**src/rtl/ram_arb_pkg.sv**
```systemverilog
// Shared types and constants for the sort-RAM port arbiter.
// Optional round-robin policy is selected with RAM_ARB_RR_EN.
package ram_arb_pkg;

  localparam int unsigned NUM_REQ  = 2;
  localparam int unsigned REQ_SORT = 0;
  localparam int unsigned REQ_HOST = 1;

  localparam int unsigned RAM_AW = 8;
  localparam int unsigned RAM_DW = 8;

  typedef enum logic {
    IDLE,
    LOCKED
  } arb_state_e;

  typedef struct packed {
    logic              we;
    logic [RAM_AW-1:0] addr;
    logic [RAM_DW-1:0] wdata;
  } ram_cmd_t;

  function automatic logic [NUM_REQ-1:0] idx_to_onehot(input logic idx);
    return idx ? 2'b10 : 2'b01;
  endfunction

endpackage

```
**src/rtl/ram_arb_pick.sv**
```systemverilog
// Combinational grant selection for the two-requester RAM arbiter.
// RAM_ARB_RR_EN: ties are broken by the round-robin pointer, else the host wins.
module ram_arb_pick
  import ram_arb_pkg::*;
(
  input  logic [NUM_REQ-1:0] i_req,
`ifdef RAM_ARB_RR_EN
  input  logic               i_ptr,
`endif
  input  arb_state_e         i_state,
  input  logic               i_owner,
  output logic [NUM_REQ-1:0] o_gnt
);

  always_comb begin
    o_gnt = '0;
    if (i_state == LOCKED) begin
      // The non-owner waits for the whole locked sequence, even if the owner idles.
      if (i_req[i_owner]) begin
        o_gnt = idx_to_onehot(i_owner);
      end
    end else begin
      unique case (i_req)
        2'b01:   o_gnt = 2'b01;
        2'b10:   o_gnt = 2'b10;
`ifdef RAM_ARB_RR_EN
        2'b11:   o_gnt = idx_to_onehot(i_ptr);
`else
        2'b11:   o_gnt = idx_to_onehot(1'(REQ_HOST));
`endif
        default: o_gnt = '0;
      endcase
    end
  end

endmodule

```
**src/rtl/ram_port_arbiter.sv**
```systemverilog
// Shares the single-port sort RAM between the sort datapath (0) and the host port (1).
// RAM_ARB_RR_EN selects round-robin arbitration; otherwise the host has fixed priority.
module ram_port_arbiter
  import ram_arb_pkg::*;
#(
  parameter int unsigned SIZE_ADDR = RAM_AW,
  parameter int unsigned SIZE_DATA = RAM_DW
) (
  input  logic                 i_clk,
  input  logic                 i_rst,
  input  logic                 i_req0,
  input  logic                 i_req1,
  input  logic                 i_we0,
  input  logic                 i_we1,
  input  logic                 i_lock0,
  input  logic                 i_lock1,
  input  logic [SIZE_ADDR-1:0] i_addr0,
  input  logic [SIZE_ADDR-1:0] i_addr1,
  input  logic [SIZE_DATA-1:0] i_wdata0,
  input  logic [SIZE_DATA-1:0] i_wdata1,
  output logic                 o_gnt0,
  output logic                 o_gnt1,
  output logic                 o_rvalid0,
  output logic                 o_rvalid1,
  output logic [SIZE_DATA-1:0] o_rdata0,
  output logic [SIZE_DATA-1:0] o_rdata1,
  output logic                 o_ram_rd_en,
  output logic                 o_ram_wr_en,
  output logic [SIZE_ADDR-1:0] o_ram_addr,
  output logic [SIZE_DATA-1:0] o_ram_wdata,
  input  logic [SIZE_DATA-1:0] i_ram_rdata,
  output logic                 o_locked,
  output logic                 o_owner
);

  arb_state_e state_q, state_d;
  logic       owner_q, owner_d;

  logic       cmd_vld_q, cmd_vld_d;
  ram_cmd_t   cmd_q, cmd_d;

  logic       rd_tag_q, rd_tag_d;
  logic       rvalid0_q, rvalid0_d;
  logic       rvalid1_q, rvalid1_d;
  logic [SIZE_DATA-1:0] rdata0_q, rdata0_d;
  logic [SIZE_DATA-1:0] rdata1_q, rdata1_d;

  logic [NUM_REQ-1:0] req;
  logic [NUM_REQ-1:0] gnt_raw;
  logic [NUM_REQ-1:0] gnt;
  logic               gnt_any;
  logic               gnt_idx;
  logic               gnt_we;
  logic               gnt_lock;
  logic [SIZE_ADDR-1:0] gnt_addr;
  logic [SIZE_DATA-1:0] gnt_wdata;

`ifdef RAM_ARB_RR_EN
  logic ptr_q, ptr_d;
`endif

  assign req = {i_req1, i_req0};

  ram_arb_pick u_pick (
    .i_req   (req),
`ifdef RAM_ARB_RR_EN
    .i_ptr   (ptr_q),
`endif
    .i_state (state_q),
    .i_owner (owner_q),
    .o_gnt   (gnt_raw)
  );

  // Grants are suppressed in the reset cycle so nothing is accepted and then dropped.
  always_comb begin
    gnt       = i_rst ? '0 : gnt_raw;
    gnt_any   = |gnt;
    gnt_idx   = gnt[REQ_HOST];
    gnt_we    = gnt_idx ? i_we1    : i_we0;
    gnt_lock  = gnt_idx ? i_lock1  : i_lock0;
    gnt_addr  = gnt_idx ? i_addr1  : i_addr0;
    gnt_wdata = gnt_idx ? i_wdata1 : i_wdata0;
  end

  // State register
  always_ff @(posedge i_clk) begin
    if (i_rst) begin
      state_q <= IDLE;
      owner_q <= 1'b0;
    end else begin
      state_q <= state_d;
      owner_q <= owner_d;
    end
  end

  // Next-state logic
  always_comb begin
    state_d = state_q;
    owner_d = gnt_any ? gnt_idx : owner_q;
    unique case (state_q)
      IDLE:    if (gnt_any && gnt_lock)  state_d = LOCKED;
      LOCKED:  if (gnt_any && !gnt_lock) state_d = IDLE;
      default: state_d = IDLE;
    endcase
  end

`ifdef RAM_ARB_RR_EN
  always_comb begin
    ptr_d = ptr_q;
    if (gnt_any && (state_q == IDLE)) begin
      ptr_d = ~gnt_idx;
    end
  end

  always_ff @(posedge i_clk) begin
    if (i_rst) begin
      ptr_q <= 1'(REQ_SORT);
    end else begin
      ptr_q <= ptr_d;
    end
  end
`endif

  // Command stage and read-return tag pipeline
  always_comb begin
    cmd_vld_d = gnt_any;
    cmd_d     = cmd_q;
    rd_tag_d  = rd_tag_q;
    if (gnt_any) begin
      cmd_d.we    = gnt_we;
      cmd_d.addr  = gnt_addr;
      cmd_d.wdata = gnt_wdata;
      rd_tag_d    = gnt_idx;
    end
    rvalid0_d = cmd_vld_q && !cmd_q.we && !rd_tag_q;
    rvalid1_d = cmd_vld_q && !cmd_q.we &&  rd_tag_q;
    rdata0_d  = rvalid0_q ? i_ram_rdata : rdata0_q;
    rdata1_d  = rvalid1_q ? i_ram_rdata : rdata1_q;
  end

  always_ff @(posedge i_clk) begin
    if (i_rst) begin
      cmd_vld_q <= 1'b0;
      cmd_q     <= '0;
      rd_tag_q  <= 1'b0;
      rvalid0_q <= 1'b0;
      rvalid1_q <= 1'b0;
      rdata0_q  <= '0;
      rdata1_q  <= '0;
    end else begin
      cmd_vld_q <= cmd_vld_d;
      cmd_q     <= cmd_d;
      rd_tag_q  <= rd_tag_d;
      rvalid0_q <= rvalid0_d;
      rvalid1_q <= rvalid1_d;
      rdata0_q  <= rdata0_d;
      rdata1_q  <= rdata1_d;
    end
  end

  // Outputs; read data is passed straight through in its valid cycle, held otherwise.
  always_comb begin
    o_gnt0      = gnt[REQ_SORT];
    o_gnt1      = gnt[REQ_HOST];
    o_locked    = (state_q == LOCKED);
    o_owner     = owner_q;
    o_ram_rd_en = cmd_vld_q && !cmd_q.we;
    o_ram_wr_en = cmd_vld_q &&  cmd_q.we;
    o_ram_addr  = cmd_q.addr;
    o_ram_wdata = cmd_q.wdata;
    o_rvalid0   = rvalid0_q;
    o_rvalid1   = rvalid1_q;
    o_rdata0    = rvalid0_q ? i_ram_rdata : rdata0_q;
    o_rdata1    = rvalid1_q ? i_ram_rdata : rdata1_q;
  end

endmodule

```
**config.mk**
```make
export PLATFORM = ihp-sg13g2
export DESIGN_NAME = ram_port_arbiter
export DESIGN_NICKNAME = d
export VERILOG_FILES = /design/src/rtl/ram_arb_pkg.sv /design/src/rtl/ram_arb_pick.sv /design/src/rtl/ram_port_arbiter.sv
export SDC_FILE = /design/constraint.sdc
export NUM_CORES = 1
export LEC_CHECK = 0
export BUFFER_PORTS_ARGS = -buffer_cell sg13g2_buf_4
export CORE_ASPECT_RATIO = 1.75
export CORE_MARGIN = 20
export CORE_UTILIZATION = 45
export DETAILED_ROUTE_END_ITERATION = 6
export PLACE_DENSITY = 0.73
export SLEW_MARGIN = 20
export SYNTH_ARGS = -nofsm -noshare
export SYNTH_HDL_FRONTEND = slang
export SYNTH_SLANG_ARGS = --single-unit
```
**constraint.sdc**
```tcl
create_clock -name i_clk -period 1.3 [get_ports i_clk]
set_clock_uncertainty 0.2 [all_clocks]
set_input_delay 0.065 -clock i_clk [delete_from_list [all_inputs] [get_ports i_clk]]
set_output_delay 0.065 -clock i_clk [all_outputs]
set_load 0.01 [all_outputs]
```
**ihp-sg13g2_excerpts/config.mk**
```make
# Excerpt of ihp-sg13g2/config.mk
# A value set with ?= is a default, which the design's own settings replace.
export DONT_USE_CELLS += \
sg13g2_lgcp_1 \
sg13g2_sighold \
sg13g2_slgcp_1 \
sg13g2_dfrbp_2
export IO_PLACER_V ?= Metal2
export IO_PLACER_H ?= Metal3
export CORE_MARGIN ?= 17.5
export PLACE_DENSITY ?= 0.65
export MIN_ROUTING_LAYER    ?= Metal2
export MAX_ROUTING_LAYER    ?= Metal5
```
**ihp-sg13g2_excerpts/tech.lef**
```lef
# Excerpt of ihp-sg13g2/lef/sg13g2_tech.lef
LAYER Metal1
  TYPE ROUTING ;
  DIRECTION HORIZONTAL ;
  PITCH 0.42 ;
  WIDTH 0.16 ;
END Metal1
LAYER Metal2
  TYPE ROUTING ;
  DIRECTION VERTICAL ;
  PITCH 0.48 ;
  WIDTH 0.20 ;
END Metal2
LAYER Metal3
  TYPE ROUTING ;
  DIRECTION HORIZONTAL ;
  PITCH 0.42 ;
  WIDTH 0.20 ;
END Metal3
LAYER Metal4
  TYPE ROUTING ;
  DIRECTION VERTICAL ;
  PITCH 0.48 ;
  WIDTH 0.20 ;
END Metal4
LAYER Metal5
  TYPE ROUTING ;
  DIRECTION HORIZONTAL ;
  PITCH 0.42 ;
  WIDTH 0.20 ;
END Metal5
# Excerpt of ihp-sg13g2/lef/sg13g2_stdcell.lef
SITE CoreSite
  CLASS CORE ;
  SIZE 0.48 BY 3.78 ;
END CoreSite
```
**ihp-sg13g2_excerpts/setRC.tcl**
```tcl
# Excerpt of ihp-sg13g2/setRC.tcl
# Resistance in kohm and capacitance in pF, per um of wire. Final timing uses extracted values instead.
set_layer_rc -layer Metal2 -resistance 2.53519E-03 -capacitance 1.69121E-04
set_layer_rc -layer Metal3 -resistance 1.54329E-03 -capacitance 1.82832E-04
set_layer_rc -layer Metal4 -resistance 6.31424E-04 -capacitance 1.66454E-04
set_layer_rc -layer Metal5 -resistance 6.84051E-04 -capacitance 8.57431E-05
set_wire_rc -signal -resistance 2.07259E-03 -capacitance 1.73072E-04
set_wire_rc -clock -resistance 2.48603E-03 -capacitance 1.44812E-04
```
**ihp-sg13g2_excerpts/cells.lib**
```liberty
/* Parts of the Liberty data used for synthesis and timing (excerpt, values as in the source).
   Cells: for some kinds of gate, the type with the most instances after synthesis of the first run.
   It also covers part of the worst setup path after synthesis of the first run. Some of that path's
   arcs have their delay table, in full. Further tables are examples, with their first few index
   points only. Other cells, attributes and tables are omitted. */
/* ihp-sg13g2/lib/sg13g2_stdcell_typ_1p20V_25C.lib */
library (sg13g2_stdcell_typ_1p20V_25C) {
  delay_model : table_lookup;
  capacitive_load_unit (1,pf);
  leakage_power_unit : "1pW";
  time_unit : "1ns";
  voltage_unit : "1V";
  input_threshold_pct_fall : 50;
  input_threshold_pct_rise : 50;
  nom_temperature : 25;
  nom_voltage : 1.2;
  output_threshold_pct_fall : 50;
  output_threshold_pct_rise : 50;
  slew_lower_threshold_pct_fall : 20;
  slew_lower_threshold_pct_rise : 20;
  slew_upper_threshold_pct_fall : 80;
  slew_upper_threshold_pct_rise : 80;
  operating_conditions (sg13g2_stdcell_typ_1p20V_25C) {
    process : 1;
    temperature : 25;
    voltage : 1.2;
  }
  power_lut_template (POWER_7x7ds1) {
    variable_1 : input_transition_time;
    variable_2 : total_output_net_capacitance;
  }
  lu_table_template (TIMING_DELAY_7x7ds1) {
    variable_1 : input_net_transition;
    variable_2 : total_output_net_capacitance;
  }
  power_lut_template (passive_POWER_7x1ds1) {
    variable_1 : input_transition_time;
  }
  cell (sg13g2_a21oi_1) {
    area : 9.072;
    cell_leakage_power : 114.477;
    pin (Y) {
      direction : "output";
      function : "!((A1*A2)+B1)";
      internal_power () {
        related_pin : "B1";
        rise_power (POWER_7x7ds1) {
          index_1 ("0.0186, 0.0966");
          index_2 ("0.001, 0.0234");
          values ( \
            "0.00220478, 0.00264468", \
            "0.00214634, 0.00240001" \
          );
        }
      }
    }
    pin (A1) {
      direction : "input";
      capacitance : 0.00301392;
    }
    pin (A2) {
      direction : "input";
      capacitance : 0.00304949;
    }
    pin (B1) {
      direction : "input";
      capacitance : 0.00287829;
    }
  }
  cell (sg13g2_buf_1) {
    area : 7.2576;
    cell_leakage_power : 110.317;
    pin (X) {
      direction : "output";
      function : "A";
    }
    pin (A) {
      direction : "input";
      capacitance : 0.00226339;
    }
  }
  cell (sg13g2_dfrbpq_1) {
    area : 48.9888;
    cell_leakage_power : 510.516;
    pin (Q) {
      direction : "output";
      function : "IQ";
      timing () {
        related_pin : "CLK";
        timing_sense : non_unate;
        timing_type : rising_edge;
        cell_rise (TIMING_DELAY_7x7ds1) {
          index_1 ("0.0186, 0.0966, 0.174, 0.3294, 0.6408, 1.263, 2.5074");
          index_2 ("0.001, 0.0234, 0.039, 0.0648, 0.108, 0.18, 0.3");
          values ( \
            "0.156312, 0.221556, 0.264872, 0.336742, 0.456284, 0.655461, 0.98727", \
            "0.193883, 0.259702, 0.303134, 0.374646, 0.494267, 0.693571, 1.02603", \
            "0.219552, 0.28525, 0.328671, 0.400172, 0.519756, 0.718981, 1.05283", \
            "0.258003, 0.323679, 0.367198, 0.438686, 0.558207, 0.75734, 1.0894", \
            "0.313349, 0.378983, 0.422406, 0.494019, 0.613563, 0.812697, 1.14462", \
            "0.389671, 0.455303, 0.498808, 0.570266, 0.689911, 0.889149, 1.22102", \
            "0.492522, 0.55849, 0.601935, 0.673454, 0.793027, 0.992345, 1.32417" \
          );
        }
      }
    }
    pin (CLK) {
      direction : "input";
      capacitance : 0.00276968;
      internal_power () {
        rise_power (passive_POWER_7x1ds1) {
          index_1 ("0.0186, 0.0966, 0.174");
          values ( \
            "0.0110468, 0.0106605, 0.0106869" \
          );
        }
      }
    }
    pin (D) {
      direction : "input";
      capacitance : 0.00141962;
    }
    pin (RESET_B) {
      direction : "input";
      capacitance : 0.00508666;
    }
    ff (IQ,IQN) {
      clear : "RESET_B'";
      clocked_on : "CLK";
      next_state : "D";
    }
  }
  cell (sg13g2_nor3_2) {
    area : 16.3296;
    pin (Y) {
      direction : "output";
      function : "!(A+B+C)";
      timing () {
        related_pin : "C";
        timing_sense : negative_unate;
        timing_type : combinational;
        cell_fall (TIMING_DELAY_7x7ds1) {
          index_1 ("0.0186, 0.0966, 0.174, 0.3294, 0.6408, 1.263, 2.5074");
          index_2 ("0.001, 0.0468, 0.078, 0.1296, 0.216, 0.36, 0.6");
          values ( \
            "0.0219158, 0.0750388, 0.109612, 0.166759, 0.262387, 0.421814, 0.687382", \
            "0.0433905, 0.121461, 0.158881, 0.217158, 0.312757, 0.472176, 0.737876", \
            "0.0543906, 0.156197, 0.200116, 0.263631, 0.361862, 0.52141, 0.786924", \
            "0.0677191, 0.208145, 0.264289, 0.341338, 0.451942, 0.617763, 0.884254", \
            "0.0840272, 0.283749, 0.360884, 0.462441, 0.600295, 0.792951, 1.07718", \
            "0.100625, 0.386853, 0.497984, 0.638178, 0.825801, 1.07197, 1.41163", \
            "0.110892, 0.514108, 0.677646, 0.884244, 1.14497, 1.48558, 1.93061" \
          );
        }
      }
    }
    pin (A) {
      direction : "input";
      capacitance : 0.00575969;
    }
    pin (B) {
      direction : "input";
      capacitance : 0.0057518;
    }
    pin (C) {
      direction : "input";
      capacitance : 0.00557185;
    }
  }
}
```
Use of the excerpt's cells after synthesis of the first run
Cells by type: dfrbpq_1 (number 38, total area 1861.6 µm²); a21oi_1 (number 36, total area 326.6 µm²); buf_1 (number 23, total area 166.9 µm²); nor3_2 (number 10, total area 163.3 µm²); types not in the excerpt (23) (number 127, total area 1540.4 µm²); all cells (number 234, total area 4058.8 µm²).

Cell delays on the worst setup path before layout of the first run
OpenSTA, ideal clock, no wires.

Kind: register to register. Clock arrival at the launching flip-flop: 0.0000 ns.

Arcs: dfrbpq_1 (arc CLK->Q, edges rise->rise, input transition 0.0000 ns, load 0.0262 pF, arc delay 0.2204 ns, arrival at the output 0.2204 ns); mux2_1 (arc S->X, edges rise->fall, input transition 0.1145 ns, load 0.0076 pF, arc delay 0.1964 ns, arrival at the output 0.4168 ns); nand2b_2 (arc A_N->Y, edges fall->fall, input transition 0.0478 ns, load 0.0036 pF, arc delay 0.1043 ns, arrival at the output 0.5211 ns); buf_4 (arc A->X, edges fall->fall, input transition 0.0402 ns, load 0.0297 pF, arc delay 0.0928 ns, arrival at the output 0.6138 ns); buf_8 (arc A->X, edges fall->fall, input transition 0.0379 ns, load 0.0304 pF, arc delay 0.0826 ns, arrival at the output 0.6965 ns); a21oi_1 (arc A1->Y, edges fall->rise, input transition 0.0275 ns, load 0.0057 pF, arc delay 0.0779 ns, arrival at the output 0.7744 ns); nor3_2 (arc C->Y, edges rise->fall, input transition 0.0803 ns, load 0.0014 pF, arc delay 0.0396 ns, arrival at the output 0.8140 ns).

Arrival time: 0.8140 ns. Data required time: 0.9693 ns. Path slack: 0.1554 ns.

==> results of run 1 <==
## path summary, 6_finish.rpt
check / depth (start not counted) / to / startpoint / slack (ns)
hold reg to reg: 2 / o_ram_wdata[2] / o_ram_wdata[2] / 0.10
setup reg to reg: 7 / o_ram_addr[3] / rd_tag_q / 0.06
hold / removal: 3 / cmd_vld_q / i_rst / 0.01
setup / recovery: 7 / o_ram_addr[3] / i_req1 / 0.006
## registers in the layout, indices dropped and copies added, names as in the netlist
register,cells
cmd_q,1
cmd_vld_q,1
o_locked,1
o_ram_addr,8
o_ram_wdata,8
o_rvalid0,1
o_rvalid1,1
rd_tag_q,1
rdata0_q,8
rdata1_q,8
## through the flow
stage	setup TNS [ns]	cells	util, %
CTS	0	412	74.5
global route	-0.129	415	74.9
detailed placement	0	354	64.0
global placement	0	353	63.9
finish	0	415	74.9
floorplan	0	271	-
## layout make-up
cell class,count,area [sq um],area share (%)
Sequential cell,38,1870,28.8
Inverter,20,109,1.68
Clock inverter,2,10.9,0.168
Tie cell,38,276,4.26
Multi-Input combinational cell,139,1720,26.6
Timing Repair Buffer,169,2370,36.5
Clock buffer,9,131,2.02
## worst max-delay path, delay by kind of cell
kind / cells / cell delay (ns)
AND/OR/NAND/NOR: 4 / 0.50
buffers and inverters: 3 / 0.63
## layer usage
| layer | part of all wire [%] | track usage (%) | wire length, um |
|---|---|---|---|
| Metal4 | 3.2 | 0 | 317 |
| Metal5 | 0 | 0 | 0 |
| Metal2 | 59 | 22.2 | 5860 |
| Metal3 | 37 | 9.39 | 3700 |
## cell usage in the layout, fill, tap and decap left out, types with 2 or more instances in the layout
| cell | n |
|---|---|
| and3_1 | 17 |
| nor2b_1 | 16 |
| nor4_1 | 7 |
| buf_2 | 11 |
| dfrbpq_2 | 2 |
| and2_1 | 2 |
| dfrbpq_1 | 36 |
| nor3_1 | 9 |
| nand3b_1 | 2 |
| inv_1 | 22 |
| mux2_1 | 17 |
| nor3_2 | 10 |
| nor4_2 | 10 |
| nor2_2 | 3 |
| buf_4 | 98 |
| tiehi | 38 |
| dlygate4sd3_1 | 47 |
| a21oi_1 | 35 |
| buf_1 | 19 |
| nand2b_1 | 2 |
| buf_8 | 3 |
## kinds of logic (layout without fill, tap and decap cells)
kind of cell | Yosys count | in the layout
simple gates | 83 | 83
buf+inv | 56 | 200
compound gates | 39 | 39
flops | 38 | 38
mux | 17 | 17
other cells | 1 | 38
## power by group
| group | internal, mW | switching, mW |
|---|---|---|
| Sequential | 1.66 | 0.0234 |
| Clock | 0.258 | 0.258 |
| Combinational | 0.339 | 0.235 |
| Total | 2.26 | 0.516 |
## what timing repair did
action                                  in CTS  in global routing
hold endpoints to repair                    35                  0
pin swaps                                    0                  1
hold buffers                                47                  0
setup buffers                                0                  3
gates resized for setup                      2                  3
endpoints found under the setup margin       2                 10
==> reports/results.tsv, run 1 <==
stage	metric	value	unit
status	status	complete, no violations	
drt	drc	0	
final_layout	finalNetCount	463	
yosys	ys_types	27	
sta	drv_fanout	0	
placed_design	place_ws	0.0122	ns
run	drv_cap	0	
placed_design	io_buffers	87	
die	dieArea	0.0185	sq mm
critical_path	cp-end-kind	register	
critical_path	crit_path_max_incr_delay	0.38	ns
drt	totalWireLength	9870	um
yosys	synth.most_common_cell	dfrbpq_1	
global_routing	antenna_found_initial	0	
yosys	synth-main-ff-cell	dfrbpq_1	
yosys	yosys_warnings	1	
drt	drt-initial-drc-count	123	
die	die_h	166	um
critical_path	cp_max_fo	8	
die	tap_cells	0	
clock_network	tritoncts	done	
clock_network	cts_sinks	38	
clock_network	ctsRootBufferMaster	buf_4	
yosys	avgSynthCellArea	17.3	sq um
clock_network	clkSlewWorstSetupHoldPaths	0.04	ns
yosys	synth_area_leader_cell	dfrbpq_1	
sta	finalHoldViolCount	0	
yosys	synth_compound_area_share	8.94	%
die	core_area	0.00865	sq mm
clock_network	cts_buffer_depth	2	
sta	grt_setup_unrepaired	true	
drt	via_per_inst	5.05	
power	ir_drop	2.83	mV
yosys	synth_seq_area_share	45.9	%
critical_path	cp_data_arrival_time	1.20	ns
power	p_leak	198	nW
yosys	yosys.area_share.simple	25.7	%
power	finalPower	2.78	mW
sta	worstMarginPinSlew	0.246	ns
drt	ant_nets	0	
sta	slew_headroom	90.2	%
final_layout	finish.instance_area	0.00648	sq mm
yosys	synth_xor_xnor_area_share	0	%
yosys	synthDominantCellAreaShare	45.9	%
final_layout	drive_gt1_share	33.7	%
sta	period_share	99.6	%
sta	max_freq	773	MHz
placed_design	dp_hpwl	7310	um
clock_network	clock_latency	0.22	ns
die	core.rowCount	32	
drt	wl_per_cell	23.8	um
placed_design	gp_congestion	0.544	
sta	drv_slew	0	
critical_path	worstPathCellList	buf_4 -> dlygate4sd3_1 -> nor2_2 -> or2_1 -> buf_2 -> nor4_2 -> nor3_2	
global_routing	grt_pass1_vias	2146	
sta	setup_viol	0	
yosys	synth_comb_area_leader	simple AND/OR/NAND/NOR gates	
die	die_x	112	um
placed_design	placed_cell_area	0.00553	sq mm
critical_path	cp_slowest_cell	dlygate4sd3_1	
final_layout	num_antenna_cells	0	
drt	drtPass1Iterations	4	
yosys	ys_seq_elements	38	
critical_path	criticalPathCategory	input port to register	
yosys	ys_top_cells_by_area	dfrbpq_1, a21oi_1, mux2_1	
clock_network	cts-buffers-inserted	9	
global_routing	gr-total-overflow	0	
yosys	muxShareOfSynthArea	7.60	%
die	boundaryPins	88	
die	start_util	46.9	%
yosys	syn-instance-count	234	
sta	finalCriticalPeriod	1.29	ns
sta	setup_ws	0.00555	ns
clock_network	h-tree-depth	3	
min_path	hold_class	input port to register	
drt	vias	2096	
final_layout	area_growth	59.7	%
yosys	synthTopCellsByCount	dfrbpq_1, a21oi_1, buf_1, inv_1	
final_layout	fillers	371	
critical_path	cp-start-kind	input port	
global_routing	grt_max_degree	9	
global_routing	grt_pass1_wl	15000	um
power	p_per_area	428	mW/mm^2
sta	timing.hold.ws	0.0109	ns
global_routing	grt_usage	7.52	%
critical_path	required	1.20	ns
yosys	syn_area	0.00406	sq mm
Power figures use the tool's default switching activity.
==> inputs of run 2 (changes only) <==
PLACE_DENSITY = 0.78   (was 0.73)
SYNTH_HIERARCHICAL = 1   (was default)
clock period = 1.1 ns   (was 1.3 ns; I/O delays follow)
==> run 2 against run 1 <==
  * The run now ends with negative hold slack, negative setup slack unresolved
  * Sequential share of layout area grew 1.3 points
  * Flip-flop and latch count is the same
  * Non-clock buffer count is the same
  * Largest power group unchanged
  * Critical path type is now register to register
  * Largest cell class unchanged
  * Final area shrank 4.1%
  * Count of clock-buffer cells in the layout grew 4
  * Sequential power grew 19%
==> reports/results.tsv, run 2 <==
stage	metric	value	unit	change
critical_path	crit_path_max_incr_delay	0.19	ns	-0.19 ns
yosys	syn-instance-count	190		-19%
drt	via_per_inst	4.67		-7.5%
drt	metal2Wirelength	5760	um	-1.7%
clock_network	clock_latency	0.23	ns	about the same
global_routing	grtUsagemetal4	0	%	unchanged
sta	finalHoldViolCount	2		+2
critical_path	required	1.01	ns	-0.19 ns
global_routing	grt_max_degree	9		unchanged
power	p_comb_share	21.3	%	+0.6 points
drt	metal3_length	3290	um	-11%
yosys	syn_area	0.00357	sq mm	-12%
run	drv_cap	0		unchanged
sta	period_share	114	%	
sta	grt_setup_unrepaired	true		
yosys	ys_types	19		-30%
sta	timing.hold.ws	-0.0293	ns	-0.0402 ns
yosys	synth.most_common_cell	dfrbpq_1		
yosys	ys_seq_elements	38		unchanged
final_layout	multiInputGateArea	0.00138	sq mm	-20%
die	tap_cells	0		unchanged
final_layout	fin_util	82.2	%	+7.2 points
global_routing	grt_usage	7.93	%	+0.41 points
die	start_util	47.2	%	+0.30 points
die	core.rowCount	30		-6.3%
die	dieArea	0.0169	sq mm	-8.5%
clock_network	cts_sinks	38		unchanged
drt	vias	1784		-15%
final_layout	area_growth	74.0	%	
drt	drtPass1Iterations	4		unchanged
final_layout	fin_cells	382		-8.0%
power	p_clk_share	19.7	%	+1.1 points
clock_network	tritoncts	done		
clock_network	cts_buffer_depth	2		unchanged
status	status	complete, but fails checks		
yosys	synth-main-ff-cell	dfrbpq_1		
global_routing	grt_util_metal3	9.78	%	+0.38 points
power	ir_drop	8.39	mV	+200%
yosys	synth_area_leader_cell	dfrbpq_1		
final_layout	finalNetCount	426		-8.0%
global_routing	busiest_layer	Metal2		
power	p_per_area	547	mW/mm^2	+28%
critical_path	cp_max_fo	8		unchanged
clock_network	h-tree-depth	3		unchanged
die	die_h	158	um	-4.7%
sta	setup_viol	20		+20
clock_network	ctsRootBufferMaster	buf_4		
final_layout	drive_gt1_share	34.0	%	+0.30 points
sta	slew_headroom	93.2	%	+3.0 points
clock_network	cts_hold_buf	50		+6.4%
critical_path	worstPathCellList	or2_1 -> a21oi_2 -> buf_2 -> buf_8 -> mux2_2 -> o21ai_1 -> nor2_1		
power	internal_power	2.79	mW	+24%
yosys	ys_top_cells_by_area	dfrbpq_1, mux2_1, mux2_2		
critical_path	cp.buffers_inverters	2		-1
global_routing	gr-usage-metal2	23.6	%	+1.4 points
placed_design	io_buffers	87		unchanged
placed_design	dp_hpwl	6230	um	-15%
critical_path	cp-end-kind	register		
sta	finalCriticalPeriod	1.25	ns	
sta	worstMarginPinSlew	0.170	ns	-0.0762 ns
sta	drv_slew	0		unchanged
die	boundaryPins	88		unchanged
power	power.switching	611	uW	+18%
critical_path	cp_slowest_cell	dfrbpq_2		
power	p_leak	153	nW	-23%
sta	max_freq	800	MHz	
final_layout	most-common-layout-cells	buf_4, dlygate4sd3_1, tiehi		
power	seqPwrFrac	59.0	%	-1.7 points
global_routing	gr-total-overflow	0		unchanged
yosys	yosys_warnings	4		+3
placed_design	placedCellCount	308		-13%
critical_path	criticalPathCategory	register to register		
yosys	synth_seq_area_share	52.1	%	+6.2 points
global_routing	antenna_found_initial	0		unchanged
die	die_x	107	um	-4.0%
global_routing	grt_pass1_vias	1899		-12%
die	core_area	0.00757	sq mm	-13%
critical_path	cp-start-kind	register		
drt	totalWireLength	9240	um	-6.4%
drt	drt-initial-drc-count	130		+5.7%
drt	drc	0		unchanged
min_path	hold_class	input port to register		
critical_path	crit_family	compound AO/OA/AOI/OAI gates		
placed_design	gp_congestion	0.528		-3.0%
status	violations	negative hold slack, negative setup slack		
yosys	synthDominantCellAreaShare	52.1	%	+6.2 points
yosys	avgSynthCellArea	18.8	sq um	+8.4%
final_layout	ff_latch_area	0.00187	sq mm	+0.19%
yosys	synthTopCellsByCount	dfrbpq_1, mux2_1, buf_1, nor2_1, nand2b_1		
drt	wl_per_cell	24.2	um	+1.7%
sta	setup_tns	-2.15	ns	-2.15 ns
power	p_sw_share	18.0	%	-0.63 points
clock_network	cts-buffers-inserted	9		unchanged
global_routing	grt_pass1_wl	13700	um	-8.2%
critical_path	cp_data_arrival_time	1.16	ns	-0.04 ns
drt	dr_wl_metal4	197	um	-38%
clock_network	clkSlewWorstSetupHoldPaths	0.05	ns	about the same
drt	ant_nets	0		unchanged
sta	setup_ws	-0.150	ns	-0.156 ns
final_layout	fillers	280		-25%
sta	drv_fanout	0		unchanged
final_layout	mostFrequentLayoutCell	buf_4		
final_layout	num_antenna_cells	0		unchanged
run 2: final timing paths:
check	startpoint	slack [ns]	end	cells after the start
hold reg to reg	cmd_vld_q	0.13	o_rvalid1	2
hold / removal	i_req1	-0.03	rd_tag_q	5
setup reg to reg	o_locked	-0.15	o_ram_wdata[3]	7
setup / recovery	o_locked	-0.15	o_ram_wdata[3]	7
run 2: logic make-up after synthesis:
logic type / count (synthesis) / share of synthesized area, %
AOI/OAI and AO/OA: 21 / 5.49
DFF: 38 / 52.1
muxes: 34 / 17.7
and+or+nand+nor: 62 / 14.8
buffers and inverters: 34 / 9.65
other: 1 / 0.203
run 2: tightest hold or removal path, stage by stage:
cell,delay [ns]
buf_4,0.06
and2_2,0.09
buf_8,0.08
a21oi_2,0.04
nor2_1,0.04
run 2: power by group through the flow:
stage	logic, mW	clock network, mW	registers, mW
final	0.725	0.672	2.01
after global routing	0.779	0.747	2.01
after CTS	0.693	0.684	2.00
after detailed placement	0.544	0	2.03
after global placement	0.537	0	2.02
after floorplan	0.318	0	2.02
run 2: through the flow:
| step | area, sq um | setup WS (ns) | hold WS, ns | total power [mW] |
|---|---|---|---|---|
| final | 6220 | -0.150 | -0.0293 | 3.40 |
| after global routing | 6220 | -0.200 | -0.0305 | 3.53 |
| after CTS | 6130 | -0.122 | -0.0407 | 3.38 |
| after detailed placement | 5000 | -0.127 | 0.0264 | 2.57 |
| after global placement | 5000 | -0.109 | 0.0258 | 2.56 |
| after floorplan | 3840 | -0.0758 | 0.0129 | 2.33 |
run 2: repair_timing:
action	in CTS	in global routing
setup buffers	5	4
endpoints found under the hold margin	38	2
pin swaps	4	6
endpoints found under the setup margin	35	34
gates resized for setup	16	11
run 2: metal layers:
| metal | part of all wire [%] | up-vias |
|---|---|---|
| Metal5 | 0 | - |
| Metal4 | 2.1 | 0 |
| Metal3 | 36 | 25 |
| Metal2 | 62 | 782 |
| Metal1 | - | 977 |
run 2: layout make-up:
cell class	count	area share, %
multi-input cells	117	22.1
clock inverters	2	0.175
clock buffers	13	2.57
flip-flops and latches	38	30.1
tie cells	38	4.44
inverters	5	0.730
repair buffers	169	39.9
